**config.mk**
```make
export PLATFORM = asap7
export DESIGN_NAME = fetch_inject_ctrl
export DESIGN_NICKNAME = d
export VERILOG_FILES = /design/src/rtl/fetch_inject_ctrl_pkg.sv /design/src/rtl/fetch_inject_ctrl.sv
export SDC_FILE = /design/constraint.sdc
export NUM_CORES = 1
export LEC_CHECK = 0
export BUFFER_PORTS_ARGS = -buffer_cell BUFx2_ASAP7_75t_R
export CAP_MARGIN = 20
export CORE_MARGIN = 2
export CORE_UTILIZATION = 51
export CORNER = WC
export DETAILED_ROUTE_END_ITERATION = 10
export PLACE_DENSITY = 0.86
export SLEW_MARGIN = 20
export SYNTH_ARGS = -nofsm -noshare
export SYNTH_HDL_FRONTEND = slang
export SYNTH_SLANG_ARGS = --single-unit
```
**constraint.sdc**
```tcl
# times in ps, capacitances in fF
create_clock -name clk -period 390 [get_ports clk]
set_input_delay 19.5 -clock clk [delete_from_list [all_inputs] [get_ports clk]]
set_output_delay 19.5 -clock clk [all_outputs]
set_load 1 [all_outputs]
```
**src/rtl/fetch_inject_ctrl_pkg.sv**
```systemverilog
// Shared definitions for the fetch-buffer injection controller: FSM state
// encoding and the opcode values that trigger or fill injected slots.
package fetch_inject_ctrl_pkg;

    typedef enum logic [3:0] {
        IDLE,
        CALL,
        RET,
        RTI1,
        RTI2,
        LDM,
        NOP1,
        INT3,
        INT2,
        INT1
    } state_t;

    localparam logic [4:0] OP_NOP       = 5'b00000;
    localparam logic [4:0] OP_LDM       = 5'b10010;
    localparam logic [4:0] OP_CALL      = 5'b11000;
    localparam logic [4:0] OP_RET       = 5'b11001;
    localparam logic [4:0] OP_RTI       = 5'b11010;
    localparam logic [4:0] PUSH_PC_HIGH = 5'b10110;
    localparam logic [4:0] POP_PC_LOW   = 5'b10111;
    localparam logic [4:0] POP_FLAGS    = 5'b01111;

endpackage

```
**src/rtl/fetch_inject_ctrl.sv**
```systemverilog
// Sequences injected fetch-buffer slots for CALL/RET/RTI/LDM and runs the
// three-slot interrupt entry; outputs are a pure decode of the state register.
module fetch_inject_ctrl
    import fetch_inject_ctrl_pkg::*;
#(
    parameter int OPW = 5
) (
    input  logic           clk,
    input  logic           rst,
    input  logic [OPW-1:0] inst_op,
    input  logic           inst_valid,
    input  logic           stall,
    input  logic           int_req,
    output logic           cs_call,
    output logic           cs_ret,
    output logic           cs_rti,
    output logic           previous_rti,
    output logic           fetch_NOP,
    output logic           cs_ldm,
    output logic           pc_hold,
    output logic [1:0]     int_cnt,
    output logic           int_ack
);

    state_t state;
    state_t state_next;
    logic   pending;
    logic   in_int;

    assign in_int = (state == INT3) || (state == INT2) || (state == INT1);

    // Decoded opcodes only matter in IDLE; other slots hold injected content.
    always_comb begin
        state_next = state;
        unique case (state)
            IDLE: begin
                if (inst_valid && inst_op == OPW'(OP_CALL))
                    state_next = CALL;
                else if (inst_valid && inst_op == OPW'(OP_RET))
                    state_next = RET;
                else if (inst_valid && inst_op == OPW'(OP_RTI))
                    state_next = RTI1;
                else if (inst_valid && inst_op == OPW'(OP_LDM))
                    state_next = LDM;
                else if (pending || int_req)
                    state_next = INT3;
                else
                    state_next = IDLE;
            end
            CALL:    state_next = NOP1;
            RET:     state_next = NOP1;
            RTI1:    state_next = RTI2;
            RTI2:    state_next = NOP1;
            LDM:     state_next = IDLE;
            NOP1:    state_next = IDLE;
            INT3:    state_next = INT2;
            INT2:    state_next = INT1;
            INT1:    state_next = IDLE;
            default: state_next = IDLE;
        endcase
    end

    // Pending still captures requests while stalled so none are lost.
    always_ff @(posedge clk) begin
        if (rst) begin
            state   <= IDLE;
            pending <= 1'b0;
        end else begin
            if (!stall)
                state <= state_next;
            if (!stall && state == IDLE && state_next == INT3)
                pending <= 1'b0;
            else if (int_req && !in_int)
                pending <= 1'b1;
        end
    end

    always_comb begin
        cs_call      = 1'b0;
        cs_ret       = 1'b0;
        cs_rti       = 1'b0;
        previous_rti = 1'b0;
        fetch_NOP    = 1'b0;
        cs_ldm       = 1'b0;
        pc_hold      = 1'b0;
        int_cnt      = 2'b00;
        int_ack      = 1'b0;
        unique case (state)
            CALL: begin
                cs_call = 1'b1;
                pc_hold = 1'b1;
            end
            RET: begin
                cs_ret  = 1'b1;
                pc_hold = 1'b1;
            end
            RTI1: begin
                cs_rti  = 1'b1;
                pc_hold = 1'b1;
            end
            RTI2: begin
                previous_rti = 1'b1;
                pc_hold      = 1'b1;
            end
            LDM: begin
                fetch_NOP = 1'b1;
                cs_ldm    = 1'b1;
            end
            NOP1: begin
                fetch_NOP = 1'b1;
                pc_hold   = 1'b1;
            end
            INT3: begin
                fetch_NOP = 1'b1;
                pc_hold   = 1'b1;
                int_cnt   = 2'b11;
                int_ack   = 1'b1;
            end
            INT2: begin
                fetch_NOP = 1'b1;
                pc_hold   = 1'b1;
                int_cnt   = 2'b10;
            end
            INT1: begin
                fetch_NOP = 1'b1;
                pc_hold   = 1'b1;
                int_cnt   = 2'b01;
            end
            default: begin
                cs_call = 1'b0;
            end
        endcase
    end

endmodule

```
Yosys cells after proc, flatten, opt, wreduce, memory -nomap -nowiden. Cells that the tools add are included.

Eq/ne operators: 14. Multiplexer cells: 15. Reduce and logical (&&, ||, !) cells: 17.

Operators by type and width (number): 4-bit by 3-bit == test with 1-bit output (second input constant) (5); 5-bit == test (second input constant) (4); 4-bit one-hot mux with 5 select lines (1); 3-bit two-way mux (5); 4-bit by 2-bit == test with 1-bit output (second input constant) (2); 4-bit == test (second input constant) (2); 1-bit two-way mux (8); 8-bit OR reduction (1); 1-bit logical AND (7); 2-bit one-hot mux with 3 select lines (1); 5-bit OR reduction (1); 4-bit by 1-bit == test with 1-bit output (second input constant) (1); 4-bit logical NOT (1); 1-bit logical OR (3); 3-bit OR reduction (1); 1-bit logical NOT (2); 2-bit OR reduction (1).

Flip-flop bits (word level): 5. Input port bits: 10. Output and inout port bits: 10. Logic and storage cells: 48.

Logic depth before layout (Yosys ltp).
Depth after elaboration: 10. Gate-level depth with buffers: 7. Depth with buffers taken out: 5.

Worst setup path after synthesis. Ideal clock, no wire load.

Path type: register to register. Start: register state[3]. End: register state[3]. Setup time: 27.3 ps. Data arrival time: 312.8 ps. Required time: 362.7 ps. Setup slack: 49.9 ps. Stages on the path, launching flop included: 7. Buffers on the path: 2. Clock period less this slack: 340.1 ps. Path through: DFFHQNx1 BUFx2 INVx1 AND4x2 OR3x1 OA211x2 BUFx3.

Word-level cells in the longest chain between the ends: 3. Elaborated cells between the ends (all ways): 9. Classes of those cells: eq/ne (6); mux (1); reduce/logical (2).

Ends and longest elaborated chain: start, declared (RTL line fetch_inject_ctrl.sv:25) `state_t state;`; start signal, assigned (RTL line fetch_inject_ctrl.sv:70) `state <= state_next;`; 4-bit by 3-bit == test with 1-bit output (tied with other cells) (RTL line fetch_inject_ctrl.sv:35) `unique case (state)`; 3-bit OR reduction (no line); 4-bit one-hot mux with 5 select lines * (RTL line fetch_inject_ctrl.sv:35).

Mark *: on every way between the ends. The rest lies on a longest branch, timed or not. A chain may end at the register's enable or synchronous reset.

Final worst setup path.
Start: register state[3]. End: output pc_hold.

Word-level cells in the longest chain between the ends: 3. Elaborated cells between the ends (all ways): 10. Classes of those cells: eq/ne (8); mux (1); reduce/logical (1).

Ends and longest elaborated chain: 4-bit by 3-bit == test with 1-bit output (tied with other cells) (RTL line fetch_inject_ctrl.sv:88) `unique case (state)`; 8-bit OR reduction (no line) *; 1-bit two-way mux * (RTL line fetch_inject_ctrl.sv:88); end, declared (RTL line fetch_inject_ctrl.sv:20) `output logic pc_hold,`.

Marked as above.

==> reports/metrics.cfg <==
[logic_synthesis]
synthFlopType=DFFHQNx1
synth.avg_cell_area_um2=0.115
synth_area_leaders=DFFHQNx1 17%, AND4x2 8.3%, AND3x1 7.3%, AO21x1 5.2%, BUFx6f 5.2%
ys_warn_count=1
netlist_area_um2=8.38
synth.distinct_cells=28
syn_inst=73
syn_nets=83
async_reset_ff_share_pct=0
ys_ff_latch=5
yosys.area.top_type_share_pct=17.4
yosys.area.top_type=DFFHQNx1
synth_seq_area_share_pct=17.4

[placed_design]
place_area_um2=9.68
dp_slack_ps=48.8
dp_hpwl_um=158
port_buffers=19
place_congestion=0.503

[worst_setup_path]
ff2ff_path_depth=5
r2r_end=state[1]
cp-end-kind=primary output
cp-start-kind=flip-flop
worstPathCellList=BUFx2 -> AND3x1 -> NOR2x1 -> OA21x2 -> BUFx2
worst-path-buf-inv=2
cp.arrival_ps=353
cpMostUsedCell=BUFx2
crit_path_max_fanout=8
crit_slowest_cell=DFFHQNx1
r2r_slack_ps=45
critPathTopFamily=flip-flops
critical_path_class=flip-flop to primary output
worstReg2RegStart=state[1]
worstPathRequired_ps=371
max_stage_delay_ps=111

[floorplanning]
die_w_um=8.05
ios=20
die_h_um=8.05
rows=14
die-area_um2=64.9
initial_core_util_pct=55.5
coreArea_um2=15.1

[clock_network]
clk_pin_slew_worst_paths_ps=19
htreeDepth=1
clk-insertion-delay-late_ps=52
ctsResizeCount=0
root_buffer=BUFx2
cts_made_buffers=3
cts.sinks=5
clockBufferDepth=2
cts_tree=built

[power_and_ir_drop]
p_leak_nw=118
power_density_nw_per_um2=4980
peakVddDrop_v=0.00131

[worst_hold_path]
hold_class=input port to flip-flop
worstHoldPathCells=2
holdCritStartpoint=stall
min_to=state[0]

[global_routing]
first_global_vias=719
grt_pass1_wl_um=306
overflow=0
gr-usage-all-layers_pct=3.59
grt_max_degree=11

[detailed_routing]
dr.max_layer_used=M5
wirelength_um=185
dr.pass1.iters=2
dr_wl_m3_um=95
ant_nets=0
m2Wirelength_um=59
first_iter_violations=13
vias=713
wl_m4_um=17
wl_per_cell_um=1.55
vias_per_cell=5.99
post-route-drc-count=0

[cells_and_area]
drive_gt1_share_pct=50.5
area_delta_synth_final_pct=19.8
num_antenna_cells=0
final_nets=102
utilization_pct=66.5
stdcell_area_um2=10.0

[sta]
skew_ps=2.32
maxSlewHeadroom_pct=62.3
worstMarginPinSlew_ps=121
hold_viol_final=0
fin_crit_sh_pct=95.5
fin_crit_ps=372
fmax_mhz=2690
setup_tns_ps=0
rsz0062_at_grt=no
setup_violations=0
drv_slew=0
setup_slack_ps=17.6

[run]
drv_cap=0

[run_status]
status=finished clean

worst max-delay path by stage:
stage	start	cells past startpoint	endpoint
final	state[3]	5	pc_hold
after CTS	state[3]	5	pc_hold
after floorplan	state[3]	6	state[3]
after global placement	state[1]	5	state[1]
after global routing	state[3]	5	pc_hold
after detailed placement	state[1]	5	state[1]
metal layers:
metal / track usage (%) / vias to the layer above
M1: - / 294
M2: 5.84 / 357
M3: 7.47 / 44
M4: 2.23 / 18
M5: 2.01 / 0
M6: 0 / 0
M7: 0 / -
flip-flops by register name (all words and copies together) (netlist names):
name     flops
state        4
pending      1
area by class of cell:
| cell class | count | area [µm²] |
|---|---|---|
| clock buffers | 4 | 0.292 |
| fillers | 93 | 5.06 |
| inverters | 11 | 0.569 |
| multi-input cells | 48 | 5.22 |
| flip-flops and latches | 5 | 1.46 |
| well taps | 28 | 0.816 |
| repair buffers | 23 | 1.69 |
where the power goes:
group / internal (mW) / switching [mW] / leakage [nW]
Combinational: 0.0117 / 0.0103 / 101
Clock: 0.00798 / 0.00482 / 3.77
Sequential: 0.0136 / 0.00153 / 14.2
Total: 0.0333 / 0.0166 / 118
repair_timing:
action | in CTS | in global routing
endpoints found under the hold margin | 2 | 0
setup buffers | 0 | 0
hold buffers | 1 | 0
metrics by stage:
step | power (mW) | std cells | hold WS (ps)
final | 0.0500 | 119 | 6.04
after global routing | 0.0520 | 119 | 7.99
after CTS | 0.0502 | 119 | 5.59
after detailed placement | 0.0372 | 114 | 46.7
after global placement | 0.0369 | 114 | 46.1
after floorplan | 0.0349 | 73 | 16.0
synthesized netlist by cell type, types with 3 or more instances:
| master | count |
|---|---|
| INVx1 | 9 |
| AND3x1 | 7 |
| AND4x2 | 6 |
| AO21x1 | 5 |
| DFFHQNx1 | 5 |
| BUFx6f | 3 |
| NAND2x1 | 3 |
| OA211x2 | 3 |
| OR3x1 | 3 |
kinds of logic after synthesis:
family	Yosys count	synth area share [%]
compound gates	15	21.6
xor+xnor	2	4.00
buf+inv	20	20.3
flops	5	17.4
simple gates	31	36.7
placed cells by master, fill, tap and decap left out:
cell,n
AND2x2,2
NOR2x2,1
DFFHQNx1,5
BUFx3,1
XOR2x1,1
AO221x1,2
INVx3,1
AOI21x1,1
OR5x1,2
OA211x2,3
AND5x1,2
NOR2x1,2
XNOR2x2,1
INVx5,1
BUFx2,26
AND3x1,7
AND4x2,6
NAND2x1,3
OA21x2,2
OR4x1,1
OR3x1,3
AOI221x1,2
OR2x2,2
AO21x1,5
INVx1,9
(Power assumes the default switching activity.)
